==> src/rtl/pwm_sched_queue.sv <==
// ============================================================================
// pwm_sched_queue : timestamped PWM update FIFO; releases each entry as a
//                   one-cycle strobe when systime reaches its timestamp.
//                   Optional counters enabled by `define PWM_SCHED_STATS_EN.
// Revision: 1.0 - initial release
// ============================================================================
`default_nettype none

module pwm_sched_queue #(
    parameter int NPWM        = 12,
    parameter int PWM_BITS    = 26,
    parameter int DEPTH       = 8,
    parameter int LATE_WINDOW = 1000
) (
    input  logic                      clk,
    input  logic                      rst,
    input  logic [31:0]               systime,
    input  logic                      in_valid,
    output logic                      in_ready,
    input  logic [$clog2(NPWM)-1:0]   in_channel,
    input  logic [31:0]               in_time,
    input  logic [PWM_BITS-1:0]       in_value,
    output logic                      in_reject,
    output logic                      upd_valid,
    output logic [$clog2(NPWM)-1:0]   upd_channel,
    output logic [PWM_BITS-1:0]       upd_value,
    output logic                      late,
    output logic [$clog2(DEPTH):0]    count
`ifdef PWM_SCHED_STATS_EN
    ,
    output logic [15:0]               late_cnt,
    output logic [15:0]               reject_cnt
`endif
);

    localparam int C_CHW  = $clog2(NPWM);
    localparam int C_AW   = $clog2(DEPTH);
    localparam int C_CNTW = C_AW + 1;
    localparam logic [C_CHW:0]       C_NPWM     = (C_CHW + 1)'(NPWM);
    localparam logic [C_CNTW-1:0]    C_DEPTH    = C_CNTW'(DEPTH);
    localparam logic signed [31:0]   C_LATE_WIN = 32'(LATE_WINDOW);

    typedef enum logic [1:0] {
        ST_IDLE  = 2'd0,
        ST_WAIT  = 2'd1,
        ST_ISSUE = 2'd2
    } state_t;

    state_t r_state;
    state_t w_state_next;

    logic [C_CHW-1:0]    r_mem_ch   [DEPTH];
    logic [PWM_BITS-1:0] r_mem_val  [DEPTH];
    logic [31:0]         r_mem_time [DEPTH];

    logic [C_AW-1:0]     r_wr_ptr;
    logic [C_AW-1:0]     r_rd_ptr;
    logic [C_CNTW-1:0]   r_count;
    logic [31:0]         r_last_time;

    logic [31:0]         w_head_diff;
    logic                w_due;
    logic                w_late;
    logic                w_drop;
    logic                w_pop;
    logic                w_hs;
    logic                w_chan_ok;
    logic                w_order_ok;
    logic                w_push;
    logic                w_refuse;
    logic [C_CNTW-1:0]   w_count_next;

    // Wrap-aware distance of systime past the head timestamp
    assign w_head_diff = systime - r_mem_time[r_rd_ptr];
    assign w_due       = $signed(w_head_diff) >= 0;
    assign w_late      = $signed(w_head_diff) > C_LATE_WIN;

    assign w_drop = (r_state == ST_WAIT) && w_late;
    assign w_pop  = (r_state == ST_ISSUE) || w_drop;

    // A slot freed by this cycle's pop can be refilled in the same cycle
    assign in_ready   = (r_count < C_DEPTH) || w_pop;
    assign w_hs       = in_valid && in_ready;
    assign w_chan_ok  = {1'b0, in_channel} < C_NPWM;
    assign w_order_ok = (r_count == '0) || ($signed(in_time - r_last_time) >= 0);
    assign w_push     = w_hs && w_chan_ok && w_order_ok;
    assign w_refuse   = w_hs && !(w_chan_ok && w_order_ok);
    assign count      = r_count;

    always_comb begin
        w_count_next = r_count;
        if (w_push && !w_pop) begin
            w_count_next = r_count + 1'b1;
        end else if (!w_push && w_pop) begin
            w_count_next = r_count - 1'b1;
        end
    end

    // A drop returns through IDLE so drops are spaced like issues
    always_comb begin
        w_state_next = r_state;
        case (r_state)
            ST_IDLE: begin
                if (r_count != '0) w_state_next = ST_WAIT;
            end
            ST_WAIT: begin
                if (w_late)     w_state_next = ST_IDLE;
                else if (w_due) w_state_next = ST_ISSUE;
            end
            ST_ISSUE: begin
                w_state_next = (w_count_next != '0) ? ST_WAIT : ST_IDLE;
            end
            default: w_state_next = ST_IDLE;
        endcase
    end

    always_ff @(posedge clk or posedge rst) begin
        if (rst) begin
            r_state     <= ST_IDLE;
            r_wr_ptr    <= '0;
            r_rd_ptr    <= '0;
            r_count     <= '0;
            r_last_time <= '0;
            in_reject   <= 1'b0;
            upd_valid   <= 1'b0;
            late        <= 1'b0;
            upd_channel <= '0;
            upd_value   <= '0;
        end else begin
            r_state   <= w_state_next;
            r_count   <= w_count_next;
            in_reject <= w_refuse;
            late      <= w_drop;
            upd_valid <= (r_state == ST_ISSUE);
            if (r_state == ST_ISSUE) begin
                upd_channel <= r_mem_ch[r_rd_ptr];
                upd_value   <= r_mem_val[r_rd_ptr];
            end
            if (w_push) begin
                r_wr_ptr    <= r_wr_ptr + 1'b1;
                r_last_time <= in_time;
            end
            if (w_pop) begin
                r_rd_ptr <= r_rd_ptr + 1'b1;
            end
        end
    end

    always_ff @(posedge clk) begin
        if (w_push) begin
            r_mem_ch[r_wr_ptr]   <= in_channel;
            r_mem_val[r_wr_ptr]  <= in_value;
            r_mem_time[r_wr_ptr] <= in_time;
        end
    end

`ifdef PWM_SCHED_STATS_EN
    // Saturating event counters
    always_ff @(posedge clk or posedge rst) begin
        if (rst) begin
            late_cnt   <= '0;
            reject_cnt <= '0;
        end else begin
            if (w_drop && (late_cnt != 16'hFFFF))     late_cnt   <= late_cnt + 1'b1;
            if (w_refuse && (reject_cnt != 16'hFFFF)) reject_cnt <= reject_cnt + 1'b1;
        end
    end
`endif

endmodule

`default_nettype wire

==> config.mk <==
export PLATFORM = asap7
export DESIGN_NAME = pwm_sched_queue
export DESIGN_NICKNAME = d
export VERILOG_FILES = /design/src/rtl/pwm_sched_queue.sv
export SDC_FILE = /design/constraint.sdc
export NUM_CORES = 1
export LEC_CHECK = 0
export ABC_AREA = 1
export BUFFER_PORTS_ARGS = -buffer_cell BUFx2_ASAP7_75t_R
export CORE_MARGIN = 1
export CORE_UTILIZATION = 45
export CORNER = TC
export DETAILED_ROUTE_END_ITERATION = 10
export GPL_TIMING_DRIVEN = 0
export SLEW_MARGIN = 30
export SYNTH_ARGS = -nofsm -noshare
export SYNTH_HDL_FRONTEND = slang
export SYNTH_SLANG_ARGS = --single-unit
==> constraint.sdc <==
# times in ps, capacitances in fF
create_clock -name clk -period 2040 [get_ports clk]
set_clock_uncertainty 15 [all_clocks]
set_input_delay 408 -clock clk [delete_from_list [all_inputs] [get_ports clk]]
set_output_delay 408 -clock clk [all_outputs]
set_load 5 [all_outputs]
==> After elaboration in Yosys (flattened, before gate mapping) <==
Memories as Yosys holds them, arrays and structs flattened. A register that Yosys moved wholly into a read port is not among the register bits.
Cells that the tools add are included.
{ "word_totals": {"regBits": 47, "mem_bits_rw": 496, "input_bits": 97, "out_inout_bits": 38, "elab_cells": 54, "n_memories": 3} }
{ "op_classes": {"add_sub_neg": 6, "n_lt_le_gt_ge": 5, "eq_ne": 4, "n_mux": 9, "reduce_logical": 19} }
{ "memory_table": {"columns": ["memory", "words", "width", "read_ports", "rd_ports_with_merged_regs", "write_ports", "line_no", "text"], "rows": [
  ["r_mem_time", 8, 32, 1, 0, 1, "54", "logic [31:0] r_mem_time [DEPTH];"],
  ["r_mem_val", 8, 26, 1, 1, 1, "53", "logic [PWM_BITS-1:0] r_mem_val [DEPTH];"],
  ["r_mem_ch", 8, 4, 1, 1, 1, "52", "logic [C_CHW-1:0] r_mem_ch [DEPTH];"]
]} }
{ "op_table": {"columns": ["op", "n"], "rows": [
  ["greater-or-equal comparator 32 x 1 -> 1 bit, second input constant", 2],
  ["subtractor 32 bit", 2],
  ["> comparator 32 x 11 -> 1 bit, second input constant", 1],
  ["logical AND 1 bit", 8],
  ["less-than comparator 4 bit, second input constant", 2],
  ["2-to-1 mux 4 bit", 2],
  ["nonzero test 4 bit", 2],
  ["adder 3 x 1 -> 3 bit, second input constant", 2],
  ["2-to-1 mux 2 bit", 3],
  ["one-hot mux 2 bit (3 select lines)", 1],
  ["adder 4 x 1 -> 4 bit, second input constant", 1],
  ["zero test 4 bit", 1],
  ["subtractor 4 x 1 -> 4 bit, second input constant", 1],
  ["zero test 1 bit", 3],
  ["logical OR 1 bit", 3],
  ["2-to-1 mux 1 bit", 3],
  ["inequality test 3 bit, second input constant", 1],
  ["equality test 2 x 1 -> 1 bit, second input constant", 1],
  ["equality test 2 bit, second input constant", 1],
  ["zero test 2 bit", 1],
  ["inequality test 2 bit, second input constant", 1],
  ["AND reduction 2 bit", 1]
]} }

==> Longest topological paths before layout <==
Gate-level depths: netlist of run 1.
An unclocked memory read counts as a cell.
{ "depth": {"word_depth": 16, "mapped_depth": 31, "mapped_depth_nobuf": 29} }

==> Worst setup path before layout of run 1 <==
No wires, ideal clock.
{ "synth_timing": {"path_kind": "input-to-output", "start": "in systime[20]", "end": "out in_ready", "t_arrival_ps": 724.9, "t_required_ps": 1617.0, "path_slack_ps": 892.1, "stages": 16, "path_buffers": 0, "cell_sequence": "INVx1 -> AOI21x1 -> NOR2x1 -> NAND2x1 -> NOR2x1 -> INVx1 -> NOR2x1 -> INVx1 -> NOR2x1 -> NAND2x1 -> NAND2x1 -> XOR2x2 -> NOR2x1 -> NAND3x1 -> OAI21x1 -> NAND3x2"} }
{ "synth_via": {"elab_chain_len": 5} }
{ "synth_rtl": {"columns": ["item", "line_no", "text"], "rows": [
  ["start, declared", "17", "input logic [31:0] systime,"],
  ["subtractor 32 bit", "74", "assign w_head_diff = systime - r_mem_time[r_rd_ptr];"],
  ["> comparator 32 x 11 -> 1 bit", "76", "assign w_late = $signed(w_head_diff) > C_LATE_WIN;"],
  ["logical AND 1 bit", "78", "assign w_drop = (r_state == ST_WAIT) && w_late;"],
  ["logical OR 1 bit", "79", "assign w_pop = (r_state == ST_ISSUE) || w_drop;"],
  ["logical OR 1 bit", "82", "assign in_ready = (r_count < C_DEPTH) || w_pop;"],
  ["end, declared", "19", "output logic in_ready,"]
]} }
Every way passes these cells.

==> Worst setup path after layout of run 1 <==
Ends and elaborated chain as after synthesis.

==> Implementation_results.wiki, run 1 <==
{| class="wikitable"
! Metric !! Value
|-
| Result of the run || finished, final reports clean
|-
| Setup slack at placement || roughly 770 ps
|-
| Final wirelength || 14050 um
|-
| Initial Util || between 40% and 50%
|-
| Synth cell count leaders || NOR2x1_ASAP7_75t_R, INVx1_ASAP7_75t_R, DFFHQNx1_ASAP7_75t_R
|-
| Post-cts gate resize count || 0
|-
| Unique cell type count in the Yosys netlist || 43
|-
| IO Pins || between 100 and 150
|-
| Post-detailed-route wirelength per cell || 3.226 um
|-
| Post-detailed-route count of antenna-violating nets || 0
|-
| Power density over cell area || roughly 4400 nW/um^2
|-
| Critical path startpoint category || input port
|-
| Measured slew at the worst slew-check pin || 139.4 ps
|-
| Length of the first detailed-routing pass in iterations || 4
|-
| Number of buffer cells added on primary ports || 127
|-
| Main flop type after synthesis || DFFHQNx1_ASAP7_75t_R
|-
| Register bit count reported by yosys || 573
|-
| Number of global-route vias before repair || 29350
|-
| Die Height || 34.20 um
|-
| Final Cycle Share || 62.23%
|-
| Max-slew violation count || 0
|-
| Number of cells after detailed placement || about 4300
|-
| First-pass GRT wire length || 19600 um
|-
| Max Root-Sink Buffers || 3
|-
| IR Drop Worst-Case VDD || 1707 uV
|-
| Horizontal die dimension || roughly 34 um
|-
| Maximum frequency from static timing analysis || around 0.79 GHz
|-
| Gpl congestion || 0.6070
|-
| Fraction of synthesized cell area taken by the top area cell type || 30.99%
|-
| Per-cell via count in the routed design || 7.873
|-
| CTS root buf || BUFx8_ASAP7_75t_R
|-
| Quantity of hold-fixing buffers added after cts || 0
|-
| Required time of the worst setup path || 1617 ps
|-
| Ratio of cells with drive above 1 in the final layout || around 23%
|-
| Library cell with the highest instance count after synthesis || NOR2x1_ASAP7_75t_R
|-
| Setup violations, final || 0
|-
| Worst-case headroom to the max-slew limit || a little under three fifths
|-
| Tmin final || 1269 ps
|-
| Layout area overhead || 8.092%
|-
| Crit Path Category || in2out
|-
| Largest net degree at the start of global routing || 33
|-
| Endpoint type of the worst setup path || output port
|-
| Hold crit path type || reg2reg
|-
| Worst-path maximum fanout || 4
|-
| Number of endpoints with negative hold slack in the final report || 0
|-
| Inserted Clock Buffers || 34
|-
| Number of instances in the synthesized netlist || 3795
|-
| GR Overflow Total || 0
|-
| Number of diodes || 0
|-
| Number of sinks on the clock net || 573
|-
| Final standard cell count with taps included and fillers excluded || 4357
|-
| Accumulated negative setup slack || 0 ps
|-
| Total vias in the final route || 34300
|-
| Count of standard-cell rows || 118
|-
| Starting DRT DRC Count || 514
|-
| Unrepaired setup endpoints after global routing || false
|-
| Async S/R FF share, synth || 13.44%
|-
| Max-capacitance violation count || 0
|-
| Detailed-route DRC error count || 0
|-
| Data arrival at the endpoint of the critical path || roughly 850 ps
|-
| Worst Slack Setup Final || about 770 ps
|-
| Placeable Area || 1024 um^2
|-
| CTS tree || done
|-
| Deepest level of the CTS H-tree || 2
|-
| Die footprint || 1170 um^2
|-
| Total Nets Final || 4133
|-
| Reg-to-reg slack, setup || between 1000 and 1500 ps
|-
| Total standard cell area after synthesis || 466.6 um^2
|-
| Register clock-pin slew on the reported worst setup and hold paths || 18 ps
|-
| Detailed Place HPWL || ~10000 um
|-
| Setup Buffers After CTS || 0
|-
| Clock latency reported for the late side of the worst-skew pair || approximately 96 ps
|-
| Leading cell types by total area after synthesis || DFFHQNx1_ASAP7_75t_R, NOR2x1_ASAP7_75t_R, NAND2x1_ASAP7_75t_R
|-
| Total track usage || 14.01%
|-
| Yosys warning count || 1
|-
| Synthesized area per cell || 0.1230 um^2
|-
| Largest area contributor in the netlist || DFFHQNx1_ASAP7_75t_R
|-
| Reported leakage power || between 400 and 500 nW
|-
| Share of the yosys chip area belonging to registers || a little under two fifths
|}
## where the power goes
group / leakage, nW / internal [mW] / switching, mW
Clock: 24.2 / 0.157 / 0.127
Combinational: 273 / 0.517 / 0.737
Sequential: 123 / 0.581 / 0.0835
## per-stage QoR
step / hold WS [ps] / instance area (um^2) / total power [mW] / utilization, %
3_5_place_dp: 42.22 / 488.5 / 1.924 / 47.73
4_1_cts: 42.43 / 504.4 / 2.200 / 49.28
3_3_place_gp: 43.16 / 487.9 / 1.919 / 47.66
5_1_grt: 44.16 / 504.4 / 2.271 / 49.28
6_report: 42.94 / 504.4 / 2.203 / 49.28
2_1_floorplan: 40.87 / 470.0 / 1.737 / -
## cell families after synthesis
logic type,Yosys count,synth area share (%)
xor gates and xnor gates,45,1.550
and+or+nand+nor,1151,22.68
adders and majority gates,2,0.05624
DFF,573,37.25
other,1,0.009373
AOI/OAI and AO/OA,1278,29.00
buffers and inverters,745,9.454
## per-layer routing
layer | vias to the layer above | wire [um] | track usage (%)
M1 | 12600 | - | -
M2 | 19720 | 5439 | 32.58
M3 | 1785 | 7174 | 30.38
M4 | 197 | 1138 | 2.748
M5 | 2 | 300 | 2.040
M6 | 0 | 0 | 0
M7 | - | 0 | 0
## state kept, by name (all words and copies together) (netlist names)
| register | cells |
|---|---|
| late | 1 |
| r_last_time | 32 |
| r_state | 2 |
| upd_value | 26 |
| upd_valid | 1 |
| r_mem_time | 256 |
| upd_channel | 4 |
| count | 4 |
| r_wr_ptr | 3 |
| in_reject | 1 |
| r_mem_val | 208 |
| r_mem_ch | 32 |
| r_rd_ptr | 3 |
## worst max-delay path, cell delays in order
cell and delay, ps:
BUFx2_ASAP7_75t_R 18, INVx1_ASAP7_75t_R 11, AOI21x1_ASAP7_75t_R 23, NOR2x1_ASAP7_75t_R 26, NAND2x1_ASAP7_75t_R 31, NOR2x1_ASAP7_75t_R 21, INVx1_ASAP7_75t_R 20, NOR2x1_ASAP7_75t_R 19
INVx1_ASAP7_75t_R 21, NOR2x1_ASAP7_75t_R 14, NAND2x1_ASAP7_75t_R 20, NAND2x1_ASAP7_75t_R 12, XOR2x2_ASAP7_75t_R 34, NOR2x1_ASAP7_75t_R 11, NAND3x1_ASAP7_75t_R 37, OAI21x1_ASAP7_75t_R 40
NAND3x2_ASAP7_75t_R 32, BUFx2_ASAP7_75t_R 34
## placed cells by master (no fill, tap or decap), types with 7 or more instances in the layout
master,n
NOR2x1_ASAP7_75t_R,534
BUFx16f_ASAP7_75t_R,32
BUFx6f_ASAP7_75t_R,23
OR2x2_ASAP7_75t_R,15
OA211x2_ASAP7_75t_R,34
DFFHQNx1_ASAP7_75t_R,496
AOI22x1_ASAP7_75t_R,12
BUFx10_ASAP7_75t_R,7
AND2x2_ASAP7_75t_R,35
NAND3x1_ASAP7_75t_R,46
XOR2x2_ASAP7_75t_R,39
OAI21x1_ASAP7_75t_R,234
BUFx4f_ASAP7_75t_R,16
NAND2x1_ASAP7_75t_R,470
BUFx2_ASAP7_75t_R,214
AND3x1_ASAP7_75t_R,14
AO221x1_ASAP7_75t_R,33
AOI21x1_ASAP7_75t_R,180
OA21x2_ASAP7_75t_R,355
DFFASRHQNx1_ASAP7_75t_R,77
AO22x1_ASAP7_75t_R,8
BUFx8_ASAP7_75t_R,7
OAI22x1_ASAP7_75t_R,31
OR3x1_ASAP7_75t_R,12
NOR3x1_ASAP7_75t_R,14
TIEHIx1_ASAP7_75t_R,77
AO21x1_ASAP7_75t_R,385
BUFx3_ASAP7_75t_R,104
INVx1_ASAP7_75t_R,505
## final cells by class
cell class / count / area (um^2)
Fill cell: 5677 / 519.3
Sequential cell: 573 / 173.8
Tap cell: 296 / 8.631
Timing Repair Buffer: 129 / 9.900
Tie cell: 77 / 3.368
Clock buffer: 55 / 14.99
Clock inverter: 6 / 0.8748
Buffer: 232 / 21.49
Inverter: 513 / 22.67
Multi-Input combinational cell: 2476 / 248.7
## final timing paths
path,start,end,depth (start not counted)
worst max-delay path,systime[20],in_ready,18
worst min-delay path,upd_value[7]$_DFFE_PP0P_,upd_value[7]$_DFFE_PP0P_,1
worst max register to register,r_rd_ptr[2]$_DFFE_PP0P_,r_mem_time[3][21]$_DFFE_PP_,23
worst min register to register,upd_value[7]$_DFFE_PP0P_,upd_value[7]$_DFFE_PP0P_,1
max in group asynchronous,rst,r_last_time[5]$_DFFE_PP0P_,4
min in group asynchronous,rst,upd_channel[3]$_DFFE_PP0P_,2
No activity file was read; power rests on OpenSTA's default activity.
==> run 2, diff against run 1 <==
--- a/config.mk
+++ b/config.mk
@@ -5,7 +5,7 @@
 export SDC_FILE = /design/constraint.sdc
 export NUM_CORES = 1
 export LEC_CHECK = 0
-export ABC_AREA = 1
+export ABC_AREA = 0
 export BUFFER_PORTS_ARGS = -buffer_cell BUFx2_ASAP7_75t_R
 export CORE_MARGIN = 1
 export CORE_UTILIZATION = 45
==> constraint.sdc (replaced) <==
# times in ps, capacitances in fF
create_clock -name clk -period 1220 [get_ports clk]
set_clock_uncertainty 15 [all_clocks]
set_input_delay 244 -clock clk [delete_from_list [all_inputs] [get_ports clk]]
set_output_delay 244 -clock clk [all_outputs]
set_load 5 [all_outputs]
==> run 2 against run 1 <==
  * Worst hold slack better by 6.6 ps
  * Non-clock buffer count rose by 21
  * Clock power rose by 64%
  * Synthesized area is 8.1% lower
  * Critical path type is now reg2out
  * Global-route usage is 1.2 points lower
  * Setup slack worse by 600 ps
  * Critical endpoint unchanged
  * Die area down 7.6%
==> Implementation_results.wiki, run 2 <==
{| class="wikitable"
! Metric !! Value
|-
| Number of diodes || 0 (unchanged)
|-
| Required time of the worst setup path || 961 ps (-656 ps)
|-
| Cells traversed along the worst timing path || BUFx6f, AND2x4, BUFx2, AO33x2, OA21x2, OR5x1, OR4x1, AND2x2, OA211x2, XOR2x2, OR4x1, OR5x1, OA21x2, BUFx6f, OR2x2, BUFx3, BUFx2
|-
| Placeable Area || 949.1 um^2 (-7.3%)
|-
| Number of cells after detailed placement || 3809 (-11%)
|-
| Total length of routed M3 wires || 5203 um (-27%)
|-
| Share of the yosys chip area belonging to registers || 40.54% (+3.3 points)
|-
| Final standard cell count with taps included and fillers excluded || 3871 (-11%)
|-
| Largest area contributor in the netlist || DFFHQNx1_ASAP7_75t_R
|-
| Fraction of synthesized cell area taken by the top area cell type || 33.73% (+2.7 points)
|-
| Per-cell via count in the routed design || 8.249 (+4.8%)
|-
| Setup violations, final || 0 (unchanged)
|-
| Gpl congestion || 0.6031 (-0.64%)
|-
| Wire length on M2 || 5053 um (-7.1%)
|-
| Tmin final || 1054 ps
|-
| Register bit count reported by yosys || 573 (unchanged)
|-
| Number of buffer and inverter stages on the critical path || 5 (unchanged)
|-
| Setup slack at placement || 239.6 ps (-529.5 ps)
|-
| Final wirelength || 11850 um (-16%)
|-
| Number of buffer cells added on primary ports || 129 (+1.6%)
|-
| Critical R2R Launch || r_rd_ptr[1]$_DFFE_PP0P_
|-
| First-pass GRT wire length || 16950 um (-14%)
|-
| Quantity of hold-fixing buffers added after cts || 0 (unchanged)
|-
| Unique cell type count in the Yosys netlist || 51 (+19%)
|-
| Registers with the most flip-flops || r_mem_time: 256 flops, r_mem_val: 208 flops
|-
| Measured slew at the worst slew-check pin || 106.4 ps (-33.01 ps)
|-
| Critical path startpoint category || register
|-
| Crit Path Category || reg2out
|-
| Maximum frequency from static timing analysis || roughly 0.95 GHz
|-
| Die footprint || 1080 um^2 (-7.6%)
|-
| Register clock-pin slew on the reported worst setup and hold paths || 21 ps (+3 ps)
|-
| Endpoint type of the worst setup path || output port
|-
| Synthesized area per cell || 0.1293 um^2 (+5.2%)
|-
| Main flop type after synthesis || DFFHQNx1_ASAP7_75t_R
|-
| Length of the first detailed-routing pass in iterations || 4 (unchanged)
|-
| Worst-path maximum fanout || 10 (+6)
|-
| Initial Util || 45.18% (-0.41 points)
|-
| Worst Slack Setup Final || 165.8 ps (-604.8 ps)
|-
| Max-capacitance violation count || 0 (unchanged)
|-
| Die Height || 32.87 um (-3.9%)
|-
| Number of global-route vias before repair || 27730 (-5.5%)
|-
| CTS tree || done
|-
| Async S/R FF share, synth || 13.44% (unchanged)
|-
| Largest net degree at the start of global routing || 35 (+6.1%)
|-
| Most used cells in the layout excluding fill and tap cells || NAND2x1_ASAP7_75t_R, DFFHQNx1_ASAP7_75t_R, OA21x2_ASAP7_75t_R
|-
| Most frequent standard cell in the layout excluding fill and tap cells || NAND2x1_ASAP7_75t_R
|-
| Synth cell count leaders || NAND2x1_ASAP7_75t_R, DFFHQNx1_ASAP7_75t_R, OA21x2_ASAP7_75t_R
|-
| Detailed-route DRC error count || 0 (unchanged)
|-
| Layout area overhead || 8.817%
|-
| Total track usage || 12.80% (-1.2 points)
|-
| Total vias in the final route || 31930 (-6.9%)
|-
| Max-slew violation count || 0 (unchanged)
|-
| Number of endpoints with negative hold slack in the final report || 0 (unchanged)
|-
| Fill cell total of the finished layout || 4775 (-16%)
|-
| Detailed Place HPWL || 8712 um (-17%)
|-
| Worst-case headroom to the max-slew limit || 66.76% (+10 points)
|-
| Startpoint of the worst hold path || r_mem_val[3][24]$_DFFE_PP_
|-
| Number of instances in the synthesized netlist || 3316 (-13%)
|-
| Data arrival at the endpoint of the critical path || 795 ps (-51 ps)
|-
| Post-detailed-route count of antenna-violating nets || 0 (unchanged)
|-
| Total standard cell area after synthesis || 428.8 um^2 (-8.1%)
|-
| GR Overflow Total || 0 (unchanged)
|-
| Count of standard-cell rows || 114 (-3.4%)
|-
| Worst Hold End || r_mem_val[3][24]$_DFFE_PP_
|-
| Largest stage delay, worst path || 79 ps (+39 ps)
|-
| Hold-critical path depth || 2 (+1)
|-
| Post-cts gate resize count || 0 (unchanged)
|-
| Max reg flops || 256 (unchanged)
|-
| Reg2Reg Capture Point || r_mem_time[1][22]$_DFFE_PP_
|-
| IO Pins || 135 (unchanged)
|-
| Unrepaired setup endpoints after global routing || false
|-
| Accumulated negative setup slack || 0 ps (unchanged)
|-
| Number of sinks on the clock net || 573 (unchanged)
|-
| Total power of the final layout || 3.269 mW (+48%)
|-
| CP top delay family || simple AND/OR/NAND/NOR gates
|-
| Hold crit path type || reg2reg
|-
| Post-detailed-route wirelength per cell || 3.062 um (-5.1%)
|-
| Slowest cell on the critical path || DFFASRHQNx1_ASAP7_75t_R
|-
| Final Cycle Share || 86.41%
|-
| Power density over cell area || 7005 nW/um^2 (+60%)
|-
| Starting DRT DRC Count || 635 (+24%)
|-
| Max Root-Sink Buffers || 3 (unchanged)
|-
| Result of the run || finished, final reports clean
|-
| Clock latency reported for the late side of the worst-skew pair || 98 ps (+2 ps)
|-
| Wire length on M4 || 1329 um (+17%)
|-
| Horizontal die dimension || 32.87 um (-3.9%)
|-
| Reg-to-reg slack, setup || 334 ps (-769 ps)
|-
| CTS root buf || BUFx8_ASAP7_75t_R
|-
| Inserted Clock Buffers || 34 (unchanged)
|-
| Reported leakage power || 412.7 nW (-1.8%)
|-
| Total Nets Final || 3656 (-12%)
|-
| Setup Buffers After CTS || 0 (unchanged)
|-
| Library cell with the highest instance count after synthesis || NAND2x1_ASAP7_75t_R
|-
| IR Drop Worst-Case VDD || 2029 uV (+19%)
|-
| Leading cell types by total area after synthesis || DFFHQNx1_ASAP7_75t_R, NAND2x1_ASAP7_75t_R, OA21x2_ASAP7_75t_R
|-
| Register with the most flip-flops || r_mem_time
|-
| Number of cells on the worst reg-to-reg path || 21 (-8.7%)
|-
| Deepest level of the CTS H-tree || 2 (unchanged)
|-
| Yosys warning count || 1 (unchanged)
|-
| Stages on the worst setup path || 17 (-1)
|-
| Ratio of cells with drive above 1 in the final layout || 37.82% (+15 points)
|}
## run 2: cell count changes after synthesis, sizes merged, moves of 42 or more
cell | before | now
NOR2 | 535 | 146
INV | 513 | 233
OAI21 | 234 | 32
AOI21 | 180 | 9
NAND2 | 474 | 645
OA211 | 34 | 168
OR3 | 12 | 100
AND2 | 35 | 118
AO21 | 385 | 311
OR2 | 15 | 72
OA21 | 355 | 405
AO33 | 0 | 45
NAND3 | 48 | 6
## run 2: layer usage
metal / GRT usage (%) / up-vias / part of all wire [%]
M1: - / 11560 / -
M2: 33.77 / 18010 / 43
M3: 23.67 / 2158 / 44
M4: 3.493 / 178 / 11
M5: 1.550 / 25 / 1.6
M6: 0.6176 / 0 / 0.62
M7: 0 / - / 0
## run 2: worst max-delay path by stage
stage	from	endpoint	slack, ps
floorplan	systime[9]	in_ready	313
global placement	systime[11]	in_ready	241
detailed placement	systime[11]	in_ready	240
CTS	r_rd_ptr[1]$_DFFE_PP0P_	in_ready	171
global route	r_rd_ptr[1]$_DFFE_PP0P_	in_ready	150
finish	r_rd_ptr[1]$_DFFE_PP0P_	in_ready	166
## run 2: cell type report
cell class	count	area, um^2	area share (%)
clock inverter	11	1.473	0.3156
tap	286	8.340	1.787
multi-input combinational	2258	224.1	48.03
tie	77	3.368	0.7218
timing repair buffer	131	10.16	2.178
inverter	233	10.29	2.206
clock buffer	51	14.46	3.100
buffer	251	20.59	4.412
sequential	573	173.8	37.25
## run 2: report_power, final
part | internal [mW] | switching (mW)
Combinational | 0.872 | 0.862
Clock | 0.256 | 0.211
Sequential | 0.917 | 0.150
Total | 2.04 | 1.22
## run 2: worst reg2reg max path, stage by stage (launching register included)
cell	delay (ps)
DFFASRHQNx1_ASAP7_75t_R	79
BUFx6f_ASAP7_75t_R	39
AND2x4_ASAP7_75t_R	35
BUFx2_ASAP7_75t_R	41
AO33x2_ASAP7_75t_R	62
OA21x2_ASAP7_75t_R	35
OR5x1_ASAP7_75t_R	54
OR4x1_ASAP7_75t_R	44
AND2x2_ASAP7_75t_R	28
OA211x2_ASAP7_75t_R	42
XOR2x2_ASAP7_75t_R	32
OR4x1_ASAP7_75t_R	36
OR5x1_ASAP7_75t_R	51
OA21x2_ASAP7_75t_R	28
BUFx6f_ASAP7_75t_R	20
OAI21x1_ASAP7_75t_R	23
BUFx6f_ASAP7_75t_R	29
OR3x1_ASAP7_75t_R	24
BUFx3_ASAP7_75t_R	29
BUFx2_ASAP7_75t_R	44
BUFx2_ASAP7_75t_R	46
OA21x2_ASAP7_75t_R	33
## run 2: kinds of logic (layout without fill, tap and decap cells)
group | Yosys count | count (layout) | synth area share, %
DFF | 573 | 573 | 40.54
xor gates and xnor gates | 48 | 48 | 1.795
AOI/OAI and AO/OA | 1017 | 1017 | 25.13
other | 1 | 77 | 0.01020
adders and majority gates | 28 | 28 | 0.8569
and+or+nand+nor | 1165 | 1165 | 24.48
buffers and inverters | 484 | 677 | 7.191
## run 2: per-stage QoR
stage,hold WS (ps),area [um^2],util [%]
after floorplan,48.01,432.1,-
after detailed placement,49.20,450.7,47.49
after global placement,49.24,449.9,47.40
final,49.57,466.6,49.16
after global routing,50.81,466.6,49.16
after CTS,49.57,466.6,49.16
==> run 3, diff against run 2 <==
--- a/config.mk
+++ b/config.mk
@@ -6,11 +6,11 @@
 export NUM_CORES = 1
 export LEC_CHECK = 0
 export ABC_AREA = 0
-export BUFFER_PORTS_ARGS = -buffer_cell BUFx2_ASAP7_75t_R
 export CORE_MARGIN = 1
 export CORE_UTILIZATION = 45
 export CORNER = TC
 export DETAILED_ROUTE_END_ITERATION = 10
+export DONT_BUFFER_PORTS = 1
 export GPL_TIMING_DRIVEN = 0
 export SLEW_MARGIN = 30
 export SYNTH_ARGS = -nofsm -noshare
==> run 3 against run 2 <==
  * Power is 0.47% lower
  * Die area is the same
  * Non-clock buffer count down 129
  * Fmax is 2.6% higher
  * Clock power is essentially flat
  * Final area down 1.9%
  * Flip-flop and latch count did not move
  * Clock-buffer cell count increased by 1
  * Critical path depth is 1 lower
  * Cell count is 3.3% lower
  * Combinational power hardly changed
  * Core utilization fell by 0.95 points
==> Implementation_results.wiki, run 3 (same netlist as run 2, synthesis figures left out) <==
{| class="wikitable"
! Metric !! Value
|-
| Result of the run || finished, final reports clean
|-
| Quantity of hold-fixing buffers added after cts || 0 (unchanged)
|-
| CTS root buf || BUFx8_ASAP7_75t_R
|-
| Number of sinks on the clock net || 573 (unchanged)
|-
| Clock latency reported for the late side of the worst-skew pair || 99 ps (about the same)
|-
| Placeable Area || 949.1 um^2 (unchanged)
|-
| Total Nets Final || 3528 (-3.5%)
|-
| Number of endpoints with negative hold slack in the final report || 0 (unchanged)
|-
| Tmin final || 1028 ps (-26.60 ps)
|-
| Worst Hold End || r_mem_time[6][29]$_DFFE_PP_
|-
| Cells traversed along the worst timing path || BUFx6f, NOR2x2, BUFx2, AO33x2, OA21x2, OR4x1, OR3x1, OR4x1, OA211x2, AO21x1, AO221x1, OR5x1, OA21x2, BUFx6f, OR2x2, BUFx3
|-
| Total vias in the final route || 31300 (-2.0%)
|-
| Setup violations, final || 0 (unchanged)
|-
| Die Height || 32.87 um (unchanged)
|-
| Number of cells on the worst reg-to-reg path || 21 (unchanged)
|-
| Number of diodes || 0 (unchanged)
|-
| Starting DRT DRC Count || 740 (+17%)
|-
| Total track usage || 12.71% (-0.088 points)
|-
| First-pass GRT wire length || 16820 um (-0.73%)
|-
| Total length of routed M3 wires || 5256 um (+1.0%)
|-
| Length of the first detailed-routing pass in iterations || 4 (unchanged)
|-
| Largest net degree at the start of global routing || 35 (unchanged)
|-
| Slowest cell on the critical path || DFFASRHQNx1_ASAP7_75t_R
|-
| Worst-case hold slack || 49.46 ps (-0.1097 ps)
|-
| Final Cycle Share || 84.23% (-2.2 points)
|-
| Wire length on M2 || 4793 um (-5.1%)
|-
| Registers with the most flip-flops || r_mem_time: 256 flops, r_mem_val: 208 flops
|-
| Setup Buffers After CTS || 0 (unchanged)
|-
| Number of global-route vias before repair || 27390 (-1.2%)
|-
| Count of standard-cell rows || 114 (unchanged)
|-
| Detailed Place HPWL || 8661 um (-0.58%)
|-
| Max-capacitance violation count || 0 (unchanged)
|-
| Most used cells in the layout excluding fill and tap cells || NAND2x1_ASAP7_75t_R, DFFHQNx1_ASAP7_75t_R, OA21x2_ASAP7_75t_R
|-
| Required time of the worst setup path || 961 ps (about the same)
|-
| Endpoint type of the worst setup path || output port
|-
| Register with the most flip-flops || r_mem_time
|-
| Max reg flops || 256 (unchanged)
|-
| Final standard cell count with taps included and fillers excluded || 3743 (-3.3%)
|-
| Number of cells after detailed placement || 3680 (-3.4%)
|-
| Accumulated negative setup slack || 0 ps (unchanged)
|-
| Horizontal die dimension || 32.87 um (unchanged)
|-
| Crit Path Category || reg2out
|-
| Ratio of cells with drive above 1 in the final layout || 35.52% (-2.3 points)
|-
| Per-cell via count in the routed design || 8.363 (+1.4%)
|-
| Max-slew violation count || 0 (unchanged)
|-
| Reg-to-reg slack, setup || 337 ps (+3 ps)
|-
| Layout area overhead || 6.722%
|-
| Worst-path maximum fanout || 10 (unchanged)
|-
| Inserted Clock Buffers || 35 (+2.9%)
|-
| Reg2Reg Capture Point || r_mem_time[1][5]$_DFFE_PP_
|-
| IO Pins || 135 (unchanged)
|-
| Largest stage delay, worst path || 77 ps (-2 ps)
|-
| Deepest level of the CTS H-tree || 2 (unchanged)
|-
| GR Overflow Total || 0 (unchanged)
|-
| Reported leakage power || 401.8 nW (-2.6%)
|-
| Wire length on M4 || 1480 um (+11%)
|-
| Final wirelength || 11790 um (-0.54%)
|-
| Unrepaired setup endpoints after global routing || false
|-
| Post-detailed-route wirelength per cell || 3.149 um (+2.9%)
|-
| Startpoint of the worst hold path || r_mem_time[6][29]$_DFFE_PP_
|-
| Register clock-pin slew on the reported worst setup and hold paths || 18 ps (-3 ps)
|-
| Measured slew at the worst slew-check pin || 93.95 ps (-12.42 ps)
|-
| Worst-case headroom to the max-slew limit || 70.64% (+3.9 points)
|-
| Post-cts gate resize count || 0 (unchanged)
|-
| CTS tree || done
|-
| Worst Slack Setup Final || 192.4 ps (+26.60 ps)
|-
| Detailed-route DRC error count || 0 (unchanged)
|-
| Gpl congestion || 0.6036 (about the same)
|-
| Final Core Density || 48.22% (-0.95 points)
|-
| Post-detailed-route count of antenna-violating nets || 0 (unchanged)
|-
| Hold crit path type || reg2reg
|-
| Die footprint || 1080 um^2 (unchanged)
|-
| Data arrival at the endpoint of the critical path || 769 ps (-27 ps)
|-
| Initial Util || 45.18% (unchanged)
|-
| Maximum frequency from static timing analysis || 0.9731 GHz (+2.6%)
|-
| Most frequent standard cell in the layout excluding fill and tap cells || NAND2x1_ASAP7_75t_R
|-
| Critical R2R Launch || r_rd_ptr[1]$_DFFE_PP0P_
|-
| Power density over cell area || 7110 nW/um^2 (+1.5%)
|-
| Setup slack at placement || 279.8 ps (+40.21 ps)
|-
| IR Drop Worst-Case VDD || 2098 uV (+3.4%)
|-
| Max Root-Sink Buffers || 3 (unchanged)
|-
| Hold-critical path depth || 2 (unchanged)
|-
| Number of buffer cells added on primary ports || 0 (-100%)
|-
| Worst Setup SP || r_rd_ptr[1]$_DFFE_PP0P_
|-
| Critical path startpoint category || register
|}
[run 3: cell count changes in the layout (fill, tap and decap cells not counted), sizes merged]
cell,previous run,this run
CKINVDC,2,4
INV,242,240
BUF,433,305
[run 3: how the worst max path moves through the flow]
stage | end | slack [ps]
floorplan | in_ready | 313
CTS | in_ready | 193
global placement | in_ready | 280
detailed placement | in_ready | 280
finish | in_ready | 192
global route | in_ready | 168
[run 3: per-layer routing]
layer / up-vias / GRT usage, % / part of all wire, %
M6: 0 / 0.3888 / 0.34
M1: 11300 / - / -
M5: 10 / 1.591 / 1.8
M3: 2127 / 24.02 / 45
M4: 177 / 4.465 / 13
M7: - / 0 / 0
M2: 17690 / 32.07 / 41
[run 3: layout make-up]
type	instances	area (um^2)
buffer	251	20.59
clock buffer	52	14.46
clock inverter	11	2.012
fill	4799	491.4
inverter	233	10.29
multi-input combinational	2258	224.1
sequential	573	173.8
tap	286	8.340
tie	77	3.368
timing repair buffer	2	0.6415
[run 3: stage by stage]
stage	area, um^2	total power [mW]
floorplan	432.1	2.543
global placement	440.5	2.770
detailed placement	441.1	2.786
CTS	457.6	3.246
global route	457.6	3.350
finish	457.6	3.254
[run 3: power breakdown]
group | internal (mW) | switching [mW] | total, mW
Clock | 0.257 | 0.213 | 0.470
Combinational | 0.865 | 0.851 | 1.72
Sequential | 0.918 | 0.150 | 1.07
[run 3: worst max-delay path: cells and delay by family (launching register included)]
family | cells | cell delay, ps
compound gates | 6 | 217
flops | 1 | 77
simple gates | 6 | 237
buf+inv | 4 | 128
